==> src/rtl/wb_reg_file_if.sv <==
// Bus bundle between the MEM/WB pipeline register / ID stage and the
// write-back register file. master drives the pipeline-side inputs,
// slave is the register file itself.
interface wb_reg_file_if #(
  parameter int unsigned DATA_W = 32,
  parameter int unsigned ADDR_W = 5,
  parameter int unsigned CNT_W  = 32
);
  logic              Reg_w;
  logic              Mem_to_reg;
  logic [DATA_W-1:0] ALU_Result;
  logic [DATA_W-1:0] MemReadData;
  logic [ADDR_W-1:0] RdAddr;
  logic [ADDR_W-1:0] RsAddr;
  logic [ADDR_W-1:0] RtAddr;
  logic [DATA_W-1:0] RsData;
  logic [DATA_W-1:0] RtData;
  logic [DATA_W-1:0] WB_Data;
  logic [CNT_W-1:0]  WB_Count;

  modport master (
    output Reg_w, Mem_to_reg, ALU_Result, MemReadData, RdAddr, RsAddr, RtAddr,
    input  RsData, RtData, WB_Data, WB_Count
  );

  modport slave (
    input  Reg_w, Mem_to_reg, ALU_Result, MemReadData, RdAddr, RsAddr, RtAddr,
    output RsData, RtData, WB_Data, WB_Count
  );
endinterface

==> src/rtl/wb_reg_file.sv <==
// Write-back stage and 2^ADDR_W-entry architectural register file.
// Selects ALU/load data, commits it at posedge, serves two combinational
// read ports and counts committed writes (wrapping counter).
// Optional macro WB_BYPASS_EN: read ports return WB_Data in the same cycle
// when their address matches a pending commit.
module wb_reg_file #(
  parameter int unsigned DATA_W = 32,
  parameter int unsigned ADDR_W = 5,
  parameter int unsigned CNT_W  = 32
) (
  input logic         clk,
  input logic         rst,
  wb_reg_file_if.slave bus
);
  localparam int unsigned NumRegs = 2 ** ADDR_W;

  logic [DATA_W-1:0] regs_q [NumRegs];
  logic [DATA_W-1:0] regs_d [NumRegs];
  logic [CNT_W-1:0]  cnt_q, cnt_d;
  logic [DATA_W-1:0] wb_data;
  logic              commit;

  // Write-back mux; purely combinational, unaffected by reset.
  always_comb begin
    wb_data = bus.Mem_to_reg ? bus.MemReadData : bus.ALU_Result;
  end

  // Next-state: one commit per cycle, register 0 never written.
  always_comb begin
    commit = bus.Reg_w && (bus.RdAddr != '0) && !rst;
    regs_d = regs_q;
    cnt_d  = cnt_q;
    if (commit) begin
      regs_d[bus.RdAddr] = wb_data;
      cnt_d              = cnt_q + CNT_W'(1);
    end
    regs_d[0] = '0;
  end

  // State update; async reset clears every register and the counter at once.
  always_ff @(posedge clk or posedge rst) begin
    if (rst) begin
      regs_q <= '{default: '0};
      cnt_q  <= '0;
    end else begin
      regs_q <= regs_d;
      cnt_q  <= cnt_d;
    end
  end

  // Read ports; address 0 and reset force zero, optional same-cycle bypass.
  always_comb begin
    bus.RsData = regs_q[bus.RsAddr];
    bus.RtData = regs_q[bus.RtAddr];
`ifdef WB_BYPASS_EN
    if (commit && (bus.RsAddr == bus.RdAddr)) bus.RsData = wb_data;
    if (commit && (bus.RtAddr == bus.RdAddr)) bus.RtData = wb_data;
`endif
    if (rst || (bus.RsAddr == '0)) bus.RsData = '0;
    if (rst || (bus.RtAddr == '0)) bus.RtData = '0;
  end

  // Output mirrors.
  always_comb begin
    bus.WB_Data  = wb_data;
    bus.WB_Count = cnt_q;
  end
endmodule

==> src/flat_wrapper.sv <==
// flat-port wrapper written by rule: the top's interface ports become plain ports
module wb_reg_file_flat 
#(
  parameter int unsigned DATA_W = 32,
  parameter int unsigned ADDR_W = 5,
  parameter int unsigned CNT_W  = 32
)
  (clk, rst, bus_Reg_w, bus_Mem_to_reg, bus_ALU_Result, bus_MemReadData, bus_RdAddr, bus_RsAddr, bus_RtAddr, bus_RsData, bus_RtData, bus_WB_Data, bus_WB_Count);
  wb_reg_file_if #(.DATA_W(DATA_W), .ADDR_W(ADDR_W), .CNT_W(CNT_W)) bus_i ();
  input logic clk;
  input logic rst;
  input wire logic [$bits(bus_i.Reg_w)-1:0] bus_Reg_w;
  input wire logic [$bits(bus_i.Mem_to_reg)-1:0] bus_Mem_to_reg;
  input wire logic [$bits(bus_i.ALU_Result)-1:0] bus_ALU_Result;
  input wire logic [$bits(bus_i.MemReadData)-1:0] bus_MemReadData;
  input wire logic [$bits(bus_i.RdAddr)-1:0] bus_RdAddr;
  input wire logic [$bits(bus_i.RsAddr)-1:0] bus_RsAddr;
  input wire logic [$bits(bus_i.RtAddr)-1:0] bus_RtAddr;
  output wire logic [$bits(bus_i.RsData)-1:0] bus_RsData;
  output wire logic [$bits(bus_i.RtData)-1:0] bus_RtData;
  output wire logic [$bits(bus_i.WB_Data)-1:0] bus_WB_Data;
  output wire logic [$bits(bus_i.WB_Count)-1:0] bus_WB_Count;
  assign bus_i.Reg_w = bus_Reg_w;
  assign bus_i.Mem_to_reg = bus_Mem_to_reg;
  assign bus_i.ALU_Result = bus_ALU_Result;
  assign bus_i.MemReadData = bus_MemReadData;
  assign bus_i.RdAddr = bus_RdAddr;
  assign bus_i.RsAddr = bus_RsAddr;
  assign bus_i.RtAddr = bus_RtAddr;
  assign bus_RsData = bus_i.RsData;
  assign bus_RtData = bus_i.RtData;
  assign bus_WB_Data = bus_i.WB_Data;
  assign bus_WB_Count = bus_i.WB_Count;
  wb_reg_file #(.DATA_W(DATA_W), .ADDR_W(ADDR_W), .CNT_W(CNT_W)) u_core (.clk(clk), .rst(rst), .bus(bus_i));
endmodule
==> config.mk <==
export PLATFORM = asap7
export DESIGN_NAME = wb_reg_file_flat
export DESIGN_NICKNAME = d
export VERILOG_FILES = /design/src/rtl/wb_reg_file_if.sv /design/src/rtl/wb_reg_file.sv /design/src/flat_wrapper.sv
export SDC_FILE = /design/constraint.sdc
export NUM_CORES = 2
export LEC_CHECK = 0
export BUFFER_PORTS_ARGS = -buffer_cell BUFx2_ASAP7_75t_R
export CORE_MARGIN = 2.5
export CORE_UTILIZATION = 60
export CORNER = TC
export DETAILED_ROUTE_END_ITERATION = 10
export PLACE_DENSITY_LB_ADDON = 0.15
export SLEW_MARGIN = 20
export SYNTH_ARGS = -nofsm -noshare
export SYNTH_HDL_FRONTEND = slang
export SYNTH_SLANG_ARGS = --single-unit
==> constraint.sdc <==
# times in ps, capacitances in fF
create_clock -name clk -period 3040 [get_ports clk]
set_clock_uncertainty 15 [all_clocks]
set_input_delay 304 -clock clk [delete_from_list [all_inputs] [get_ports clk]]
set_output_delay 304 -clock clk [all_outputs]
set_load 2 [all_outputs]
==> results.yml <==
global_route:
  grt_pass1_vias: 63576
  grtUsageTotal_pct: 17.3
  grt_pass1_wl_um: 42000
  grt_max_degree: 145
  grt.overflow.total: 0
timing:
  fin_crit_ps: 1242
  final_max_slew_viol_count: 0
  setup_viol: 0
  hold_violations: 0
  slew_headroom_pct: 9.24
  worstMarginPinSlew_ps: 290
  setup_slack_ps: 1798
  fmax_mhz: 805
  fin_crit_sh_pct: 40.9
  rsz0062_at_grt: "no"
  setup_tns_ps: 0
setup_path:
  end_kind: "output port"
  startpoint_type: "input pin"
  cp-startpoint: "bus_RsAddr[0]"
  worstPathArrival_ps: 923
  regToRegStartpoint: "u_core.bus.WB_Count[4]$_DFFE_PP0P_"
  critPathKind: "in2out"
  critical_path_peak_fanout: 83
  worst_ep_required_time_ps: 2721
clocking:
  cts_made_buffers: 58
  clock_sinks: 1024
  cts_tree: "done"
  clkTransAtPathRegs_ps: 23
  cts_resized: 0
  clockRootBuffer: "BUFx8"
  cts-hold-fix-buffers: 0
  h-tree-depth: 2
  post-cts-setup-buffer-count: 0
  clk_latency_ps: 120
  cts.path.max_buffers: 3
floorplanning:
  start_util_pct: 60.6
  core_area_um2: 1560
  placementRows: 146
  die_x_um: 44.7
  pin_count: 211
  die_h_um: 44.7
  dieArea_um2: 2000
synthesis:
  ys_ff_latch: 1024
  post-synth-top-area-fraction_pct: 41.0
  netlist_area_um2: 946
  netlist_top_cells_area: "DFFASRHQNx1 (41%), NAND2x1 (14%), OA21x2 (13%)"
  syn_inst: 7186
  postSynth.asyncResetShare_pct: 100
  ys_seq_area_share_pct: 41.0
  yosysTopAreaCell: "DFFASRHQNx1"
  synth_ff_type: "DFFASRHQNx1"
  syn_area_per_cell_um2: 0.132
  yosysWarnings: 1
  synthDistinctLibCells: 35
placement:
  pre_cts_slack_ps: 1847
  dp_hpwl_um: 17600
  place.port_buffers: 210
  gp_congestion: 0.605
finish:
  layout_commonest_cell: "NAND2x1"
  nets: 7997
  multi_input_area_um2: 478
  synthToLayoutAreaGrowth_pct: 6.41
  final_layout_size_suffix_gt1_share_pct: 33.7
  seqCellArea_um2: 388
  layout_common_cells: "NAND2x1 (1506), OA21x2 (1198), DFFASRHQNx1 (1024), TIEHIx1 (1024), OA211x2 (757)"
  antenna_cells: 0
  nFillCells: 8391
routing:
  totalWireLength_um: 30200
  wl_per_cell_um: 3.63
  routed_via_density: 9.26
  drc_errors: 0
  drt_pre_antenna_iters: 5
  vias: 77076
  drt_iter0_markers: 2711
  ant_nets: 0
run:
  cap_viol_max_count: 0
run_status:
  status: "completed"
power:
  switching_share_pct: 32.6
  p_clk_share_pct: 26.3
  power.density_nw_per_um2: 1150
  power_frac_seq_pct: 43.4
  p_leak_nw: 736
  ir_drop_v: 0.000606
  p_sw_w: 0.000376
  power.total_w: 0.00116
  p_int_w: 0.000779
  comb_power_share_pct: 30.3
hold_path:
  hp-class: "reg2reg"
  hp-start: "u_core.regs_q[251]$_DFFE_PP0P_"
## cell families after synthesis
group	Yosys count	share of synthesized area, %
xor+xnor	29	0.496
simple gates	2071	19.4
buf+inv	1336	8.52
compound gates	2725	30.5
other cells	1	0.00462
flops	1024	41.0
## per-layer routing
metal	wire [um]	share of wire, %	GRT usage [%]	vias to the layer above
M1	-	-	-	24950
M2	8430	28	39.1	42305
M3	14200	47	34.3	8933
M4	6540	22	8.04	827
M5	922	3.1	3.23	57
M6	99	0.33	0.199	4
M7	0	0	0	-
## sequential cells by signal, indices dropped and copies added (netlist names)
| signal | cells |
|---|---|
| u_core.bus.WB_Count | 32 |
| u_core.regs_q | 992 |
## worst max-delay path: stages
cell	delay, ps
BUFx8	33
BUFx3	53
BUFx6f	52
BUFx24	49
BUFx6f	54
OA211x2	84
OA21x2	27
OR4x1	37
AO32x1	45
BUFx2	34
## power groups by stage
| stage | sequential [W] | combinational (W) | clock (W) |
|---|---|---|---|
| floorplan | 0.000514 | 0.000301 | 0 |
| global placement | 0.000509 | 0.000338 | 0 |
| detailed placement | 0.000509 | 0.000342 | 0 |
| CTS | 0.000501 | 0.000343 | 0.000301 |
| global route | 0.000505 | 0.000363 | 0.000312 |
| finish | 0.000502 | 0.000351 | 0.000304 |
## layout make-up
cell class / instances / share of cell area, %
tie cells: 1024 / 4.45
clock buffers: 82 / 2.16
multi-input cells: 4825 / 47.4
flip-flops and latches: 1024 / 38.5
well taps: 366 / 1.06
clock inverters: 22 / 0.242
inverters: 611 / 2.69
repair buffers: 370 / 3.43
## worst paths after layout
| kind | slack (ps) | cells after the start | endpoint |
|---|---|---|---|
| max | 1798 | 10 | bus_RsData[29] |
| min | 55 | 2 | u_core.regs_q[251]$_DFFE_PP0P_ |
| max reg2reg | 2674 | 5 | u_core.bus.WB_Count[28]$_DFFE_PP0P_ |
| min reg2reg | 55 | 2 | u_core.regs_q[251]$_DFFE_PP0P_ |
| max in group asynchronous | 2414 | 8 | u_core.regs_q[482]$_DFFE_PP0P_ |
| min in group asynchronous | 191 | 2 | u_core.regs_q[711]$_DFFE_PP0P_ |
## synth_stat cells (3+ instances only)
cell            n
BUFx2         669
AND3x1         42
NOR2x1         96
OA21x2       1198
OAI21x1        28
AND2x2        135
AO22x1         14
XNOR2x2        26
OR3x1          63
OR4x1         130
AOI211x1       25
AO221x1        57
AOI21x1        13
OR2x2          65
AO21x1        552
OR5x1          30
XNOR2x1         3
BUFx6f          3
NAND2x1      1506
AOI22x1        11
INVx1         607
INVx2           4
OA211x2       757
BUFx3          52
OA222x2        13
DFFASRHQNx1  1024
AO32x1         55
## stage by stage
stage	hold WS [ps]	utilization, %	instances	cell area, um^2
finish	55.1	64.5	8324	1010
global route	56.1	64.5	8324	1010
CTS	55.2	64.1	8308	1000
detailed placement	55.1	62.6	8204	978
global placement	55.2	62.6	8204	978
floorplan	54.0	-	8209	991
No activity file was read; power rests on OpenSTA's default activity.
